## src/rtl/rrat_retire_map_pkg.sv

```systemverilog
// Shared types, default sizing and pointer helpers for the retirement RAT slice.
package rrat_retire_map_pkg;

   localparam int unsigned DEF_N           = 2;
   localparam int unsigned DEF_ARCH_REG_SZ = 32;
   localparam int unsigned DEF_PHYS_REG_SZ = 64;

   localparam int unsigned ARN_W = $clog2(DEF_ARCH_REG_SZ);
   localparam int unsigned PRN_W = $clog2(DEF_PHYS_REG_SZ);
   localparam int unsigned FL_SZ = DEF_PHYS_REG_SZ - DEF_ARCH_REG_SZ;
   localparam int unsigned FL_W  = $clog2(FL_SZ);

   typedef logic [ARN_W-1:0] arn_t;
   typedef logic [PRN_W-1:0] prn_t;

   typedef struct packed {
      logic valid;
      arn_t arn;
      prn_t prn;
      logic mispred;
   } rrat_commit_packet_t;

   typedef struct packed {
      logic [DEF_ARCH_REG_SZ-1:0][PRN_W-1:0] entries;
      logic [FL_W-1:0]                       head;
      logic [FL_W-1:0]                       tail;
   } rrat_snapshot_t;

   // Circular pointer advance with an explicit modulo so non-power-of-two
   // depths wrap correctly instead of relying on bit truncation.
   function automatic int unsigned wrap_add(input int unsigned ptr,
                                            input int unsigned inc,
                                            input int unsigned size);
      return (ptr + inc) % size;
   endfunction

endpackage

```

## src/rtl/rrat_retire_map_free_fifo.sv

```systemverilog
// Retired-state free list: circular queue with up to N pops and N pushes per
// cycle. Pops and pushes are given as counts; slot k of pop_data/push_data is
// the k-th entry from head/tail respectively.
module rrat_free_fifo
   import rrat_retire_map_pkg::*;
#(
   parameter int unsigned N      = DEF_N,
   parameter int unsigned FL_SZ  = DEF_PHYS_REG_SZ - DEF_ARCH_REG_SZ,
   parameter int unsigned PRN_W  = $clog2(DEF_PHYS_REG_SZ),
   parameter int unsigned BASE   = DEF_ARCH_REG_SZ,
   localparam int unsigned FL_W  = $clog2(FL_SZ),
   localparam int unsigned CNT_W = $clog2(N + 1)
) (
   input  logic                        clock,
   input  logic                        reset,
   input  logic [CNT_W-1:0]            pop_cnt,
   input  logic [CNT_W-1:0]            push_cnt,
   input  logic [N-1:0][PRN_W-1:0]     push_data,
   output logic [N-1:0][PRN_W-1:0]     pop_data,
   output logic [FL_SZ-1:0][PRN_W-1:0] entries,
   output logic [FL_W-1:0]             head,
   output logic [FL_W-1:0]             tail
);

   logic [FL_SZ-1:0][PRN_W-1:0] entries_q;
   logic [FL_W-1:0]             head_q;
   logic [FL_W-1:0]             tail_q;

   // Peek the next N entries starting at head.
   always_comb begin
      pop_data = '0;
      for (int unsigned k = 0; k < N; k++) begin
         pop_data[k] = entries_q[FL_W'(wrap_add(32'(head_q), k, FL_SZ))];
      end
   end

   // Queue storage and pointer update; reset fills with the initially free prns.
   always_ff @(posedge clock or posedge reset) begin
      if (reset) begin
         for (int unsigned k = 0; k < FL_SZ; k++) begin
            entries_q[k] <= PRN_W'(BASE + k);
         end
         head_q <= '0;
         tail_q <= '0;
      end else begin
         for (int unsigned k = 0; k < N; k++) begin
            if (CNT_W'(k) < push_cnt) begin
               entries_q[FL_W'(wrap_add(32'(tail_q), k, FL_SZ))] <= push_data[k];
            end
         end
         head_q <= FL_W'(wrap_add(32'(head_q), 32'(pop_cnt), FL_SZ));
         tail_q <= FL_W'(wrap_add(32'(tail_q), 32'(push_cnt), FL_SZ));
      end
   end

   assign entries = entries_q;
   assign head    = head_q;
   assign tail    = tail_q;

endmodule

```

## src/rtl/rrat_retire_map.sv

```systemverilog
// Retirement RAT with retired-state free list for N commit lanes. Records
// arn->prn per retiring lane, recycles the previous mapping through the free
// list, and pulses squash with the updated snapshot after a mispredict retires.
module rrat_retire_map
   import rrat_retire_map_pkg::*;
#(
   parameter int unsigned N           = DEF_N,
   parameter int unsigned ARCH_REG_SZ = DEF_ARCH_REG_SZ,
   parameter int unsigned PHYS_REG_SZ = DEF_PHYS_REG_SZ,
   localparam int unsigned ARN_W      = $clog2(ARCH_REG_SZ),
   localparam int unsigned PRN_W      = $clog2(PHYS_REG_SZ),
   localparam int unsigned FL_SZ      = PHYS_REG_SZ - ARCH_REG_SZ,
   localparam int unsigned FL_W       = $clog2(FL_SZ)
) (
   input  logic                     clock,
   input  logic                     reset,
   input  logic [N-1:0]             commit_valid,
   input  logic [N*ARN_W-1:0]       commit_arn,
   input  logic [N*PRN_W-1:0]       commit_prn,
   input  logic [N-1:0]             commit_mispred,
   output logic [ARCH_REG_SZ*PRN_W-1:0] rrat_entries,
   output logic [N-1:0]             release_valid,
   output logic [N*PRN_W-1:0]       release_prn,
   output logic [FL_W-1:0]          fl_head,
   output logic [FL_W-1:0]          fl_tail,
   output logic [FL_SZ*PRN_W-1:0]   fl_entries,
   output logic                     squash,
   output logic                     desync
);

   localparam int unsigned CNT_W = $clog2(N + 1);
   localparam int unsigned IDX_W = (N > 1) ? $clog2(N) : 1;

   logic [ARCH_REG_SZ-1:0][PRN_W-1:0] map_q;
   logic [ARCH_REG_SZ-1:0][PRN_W-1:0] map_n;
   logic [N-1:0]                      rel_valid_q;
   logic [N-1:0]                      rel_valid_n;
   logic [N-1:0][PRN_W-1:0]           rel_prn_q;
   logic [N-1:0][PRN_W-1:0]           rel_prn_n;
   logic                              squash_q;
   logic                              squash_n;
   logic                              desync_q;
   logic                              desync_hit;

   logic [CNT_W-1:0]                  op_cnt;
   logic [N-1:0][PRN_W-1:0]           push_data;
   logic [N-1:0][PRN_W-1:0]           pop_data;
   logic [FL_SZ-1:0][PRN_W-1:0]       fifo_entries;

   // Walk lanes in order: stop at the first gap or after a mispredicting lane.
   // The working map copy forwards same-cycle writes to later lanes, and each
   // non-zero lane takes the next free-list slot in order.
   always_comb begin
      logic              run;
      logic [ARN_W-1:0]  lane_arn;
      logic [PRN_W-1:0]  lane_prn;
      int unsigned       slot;
      map_n       = map_q;
      rel_valid_n = '0;
      rel_prn_n   = '0;
      push_data   = '0;
      squash_n    = 1'b0;
      desync_hit  = 1'b0;
      run         = 1'b1;
      lane_arn    = '0;
      lane_prn    = '0;
      slot        = 0;
      for (int unsigned i = 0; i < N; i++) begin
         lane_arn = commit_arn[i*ARN_W +: ARN_W];
         lane_prn = commit_prn[i*PRN_W +: PRN_W];
         if (run && commit_valid[i]) begin
            if (lane_arn != '0) begin
               rel_valid_n[i]                 = 1'b1;
               rel_prn_n[i]                   = map_n[lane_arn];
               push_data[IDX_W'(slot)]        = map_n[lane_arn];
               if (pop_data[IDX_W'(slot)] != lane_prn) begin
                  desync_hit = 1'b1;
               end
               map_n[lane_arn] = lane_prn;
               slot            = slot + 1;
            end
            if (commit_mispred[i]) begin
               squash_n = 1'b1;
               run      = 1'b0;
            end
         end else begin
            run = 1'b0;
         end
      end
      op_cnt = CNT_W'(slot);
   end

   // Retired map, release report, squash pulse and sticky desync flag.
   always_ff @(posedge clock or posedge reset) begin
      if (reset) begin
         for (int unsigned i = 0; i < ARCH_REG_SZ; i++) begin
            map_q[i] <= PRN_W'(i);
         end
         rel_valid_q <= '0;
         rel_prn_q   <= '0;
         squash_q    <= 1'b0;
         desync_q    <= 1'b0;
      end else begin
         map_q       <= map_n;
         rel_valid_q <= rel_valid_n;
         rel_prn_q   <= rel_prn_n;
         squash_q    <= squash_n;
         desync_q    <= desync_q | desync_hit;
      end
   end

   rrat_free_fifo #(
      .N     (N),
      .FL_SZ (FL_SZ),
      .PRN_W (PRN_W),
      .BASE  (ARCH_REG_SZ)
   ) u_free_fifo (
      .clock     (clock),
      .reset     (reset),
      .pop_cnt   (op_cnt),
      .push_cnt  (op_cnt),
      .push_data (push_data),
      .pop_data  (pop_data),
      .entries   (fifo_entries),
      .head      (fl_head),
      .tail      (fl_tail)
   );

   assign rrat_entries  = map_q;
   assign release_valid = rel_valid_q;
   assign release_prn   = rel_prn_q;
   assign fl_entries    = fifo_entries;
   assign squash        = squash_q;
   assign desync        = desync_q;

endmodule
```

## config.mk

```make
export PLATFORM = ihp-sg13g2
export DESIGN_NAME = rrat_retire_map
export DESIGN_NICKNAME = d
export VERILOG_FILES = /design/src/rtl/rrat_retire_map_pkg.sv /design/src/rtl/rrat_retire_map_free_fifo.sv /design/src/rtl/rrat_retire_map.sv
export SDC_FILE = /design/constraint.sdc
export NUM_CORES = 2
export LEC_CHECK = 0
export BUFFER_PORTS_ARGS = -buffer_cell sg13g2_buf_4
export CAP_MARGIN = 20
export CORE_MARGIN = 20
export CORE_UTILIZATION = 55
export DETAILED_ROUTE_END_ITERATION = 6
export GPL_ROUTABILITY_DRIVEN = 0
export HOLD_SLACK_MARGIN = 0.02
export PLACE_DENSITY = 0.78
export RECOVER_POWER = 100
export SYNTH_ARGS = -nofsm -noshare
export SYNTH_HDL_FRONTEND = slang
export SYNTH_HIERARCHICAL = 1
export SYNTH_SLANG_ARGS = --single-unit
```

## constraint.sdc

```tcl
create_clock -name clock -period 9.1 [get_ports clock]
set_clock_uncertainty 0.05 [all_clocks]
set_input_delay 1.82 -clock clock [delete_from_list [all_inputs] [get_ports clock]]
set_output_delay 1.82 -clock clock [all_outputs]
set_load 0.01 [all_outputs]
```

==> flow_metrics.env <==
export IMPL_dp_cells=3790
export IMPL_die_w_um=346
export IMPL_cts_setup_buffers=0
export IMPL_reg2regPathDepth=16
export IMPL_postRouteAntennaNets=0
export IMPL_yosys_area_top_type="dfrbpq_1"
export IMPL_clock_power_share=0.189
export IMPL_crit_fanout=8
export IMPL_cts_tree="done"
export IMPL_critPathArrivalTime_ns=5.92
export IMPL_ys_types=41
export IMPL_critPathKind="in2reg"
export IMPL_vias=31400
export IMPL_clk_path_buf_depth=3
export IMPL_drv_fanout=0
export IMPL_die_h_um=346
export IMPL_ys_warn_count=4
export IMPL_syn_to_final_growth_pct=11.8
export IMPL_start_kind="input pin"
export IMPL_tns_ns=0
export IMPL_tightest_slew_ns=0.822
export IMPL_status="finished, final reports clean"
export IMPL_routed_wirelength_mm=190
export IMPL_p_sw_uw=2930
export IMPL_cts_resized=0
export IMPL_drv_cap=0
export IMPL_clock_sinks=404
export IMPL_finalSetupViolations=0
export IMPL_cts_htree_levels=3
export IMPL_pwr_share_seq=0.431
export IMPL_combPwrFrac=0.380
export IMPL_yosys_most_used_dff="dfrbpq_1"
export IMPL_final_cell_mix="607 x buf_1, 404 x dfrbpq_1, 342 x nand2_1"
export IMPL_yosysTopAreaCellShare=0.386
export IMPL_netlist_area_mm2=0.0513
export IMPL_layout_commonest_cell="buf_1"
export IMPL_drc_errors=0
export IMPL_synth_area_top_cells="dfrbpq_1 39%, mux2_1 7.7%, mux4_1 6.2%, o21ai_1 5.4%, nand2_1 4.8%"
export IMPL_grt_antenna_before_repair=1
export IMPL_seq_area_frac_synth=0.386
export IMPL_ys_ff_latch=404
export IMPL_rows=80
export IMPL_ir_drop_mv=5.04
export IMPL_drive_gt1_frac=0.0407
export IMPL_netlist_instances=3356
export IMPL_sw_frac_of_total=0.346
export IMPL_first_pass_iters=7
export IMPL_rsz0062_at_grt="no"
export IMPL_stdcell_count=3857
export IMPL_start_util=0.556
export IMPL_power_density_mw_per_mm2=147
export IMPL_pre_cts_slack_ns=3.77
export IMPL_required_ns=9.23
export IMPL_clkTransAtPathRegs_ns=0.03
export IMPL_ctsHoldBuffers=0
export IMPL_final_setup_worst_slack_ns=3.31
export IMPL_drv_slew=0
export IMPL_grt_max_degree=9
export IMPL_numCtsBuffers=60
export IMPL_root_buffer="buf_16"
export IMPL_gr_total_overflow=0
export IMPL_grt_pass1_wl_mm=259
export IMPL_max_slew_margin=0.672
export IMPL_final_hold_violation_count=0
export IMPL_max_freq_mhz=173
export IMPL_syn_avg_cell_area_um2=15.3
export IMPL_wl_per_cell_um=49.1
export IMPL_grt_usage=0.199
export IMPL_period_share=0.636
export IMPL_dp_hpwl_mm=154
export IMPL_hold_depth=2
export IMPL_finalCriticalPeriod_ns=5.79
export IMPL_hold_path_class="reg2reg"
export IMPL_nWellTaps=0
export IMPL_first_iter_violations=4309
export IMPL_grt_pass1_vias=29100
export IMPL_clk_latency_ns=0.31
export IMPL_p_int_uw=5530
export IMPL_io_pins=438
export IMPL_io_buffers=431
export IMPL_coreArea_mm2=0.0923
export IMPL_die_area_mm2=0.119
export IMPL_vias_per_cell=8.13
export IMPL_cp_end_kind="flip-flop"
export IMPL_p_leak_uw=2.53
export IMPL_num_nets_final=3880
export IMPL_holdWs_ns=0.240
[per-layer routing]
metal,global-route usage,up-vias,wire (um)
Metal1,-,13000,-
Metal5,0.0235,-,8570
Metal4,0.0390,572,26500
Metal3,0.321,3159,83300
Metal2,0.424,14600,71200
[synthesized netlist by cell type, types with 7 or more instances]
cell type	number
dfrbpq_1	404
a21oi_2	12
nand3_1	109
buf_4	58
buf_2	111
buf_1	173
and2_1	60
mux2_1	217
a21o_1	44
xor2_1	10
nor4_2	16
nor2_1	284
nor3_1	46
nand2_1	342
or2_1	22
nand2b_1	47
nor4_1	12
a22oi_1	214
a221oi_1	79
nand4_1	34
and4_1	9
nor2b_1	46
inv_1	278
o21ai_1	307
a21oi_1	198
xnor2_1	20
or3_1	7
nor2_2	23
mux4_1	83
buf_16	9
nand3b_1	14
nor3_2	20
buf_8	23
[logic make-up after synthesis]
kind of cell / count (synthesis) / synth area share
compound gates: 854 / 0.171
mux: 300 / 0.138
xor+xnor: 30 / 0.00848
buf+inv: 656 / 0.109
flops: 404 / 0.386
simple gates: 1111 / 0.187
other cells: 1 / 0.000141
[state kept, by name, indices dropped and copies added (netlist names)]
register / cells
release_prn: 12
squash: 1
release_valid: 2
u_free_fifo/tail: 5
desync: 1
rrat_entries: 186
u_free_fifo/entries: 192
u_free_fifo/head: 5
[power groups by stage]
stage | sequential [uW] | clock, uW | combinational [uW]
2_1_floorplan | 3500 | 0 | 1880
3_3_place_gp | 3650 | 0 | 3320
3_5_place_dp | 3660 | 0 | 3360
4_1_cts | 3640 | 1580 | 3380
5_1_grt | 3680 | 1640 | 3370
6_report | 3650 | 1600 | 3210
[worst paths after layout]
check	startpoint	to	slack, ns
worst max-delay path	commit_arn[0]	u_free_fifo/entries[143]$_DFF_PP1_	3.31
worst min-delay path	u_free_fifo/entries[149]$_DFF_PP1_	u_free_fifo/entries[149]$_DFF_PP1_	0.24
worst max register to register	u_free_fifo/head[1]$_DFF_PP0_	desync$_DFF_PP0_	5.76
worst min register to register	u_free_fifo/entries[149]$_DFF_PP1_	u_free_fifo/entries[149]$_DFF_PP1_	0.24
max in group asynchronous	reset	rrat_entries[155]$_DFF_PP0_	5.53
min in group asynchronous	reset	rrat_entries[54]$_DFF_PP1_	1.94
[cell type report]
class	count	area (um2)
Inverter	282	1540
Antenna cell	1	5.44
Sequential cell	404	19800
Timing Repair Buffer	803	7250
Multi-Input combinational cell	2295	25800
Fill cell	4732	34900
Clock buffer	65	2950
Tie cell	6	43.5
Clock inverter	1	10.9
[through the flow]
stage / util / area, um2 / power, uW
floorplan: - / 51400 / 5370
global placement: 0.610 / 56300 / 6970
detailed placement: 0.610 / 56300 / 7010
CTS: 0.642 / 59200 / 8610
global route: 0.622 / 57400 / 8690
finish: 0.622 / 57400 / 8460
[critical path, cell delays in order]
cell      delay [ns]
buf_1           0.09
buf_1           0.20
buf_1           0.21
nand2b_1        0.42
nor3_1          0.63
mux2_1          0.29
a22oi_1         0.08
and2_1          0.15
nand4_1         0.18
nor4_1          0.53
nor2_1          0.34
inv_1           0.26
buf_1           0.22
buf_1           0.23
nand2_1         0.09
o21ai_1         0.06
a21o_1          0.09
Note: power is estimated with default switching activity, not from simulation.
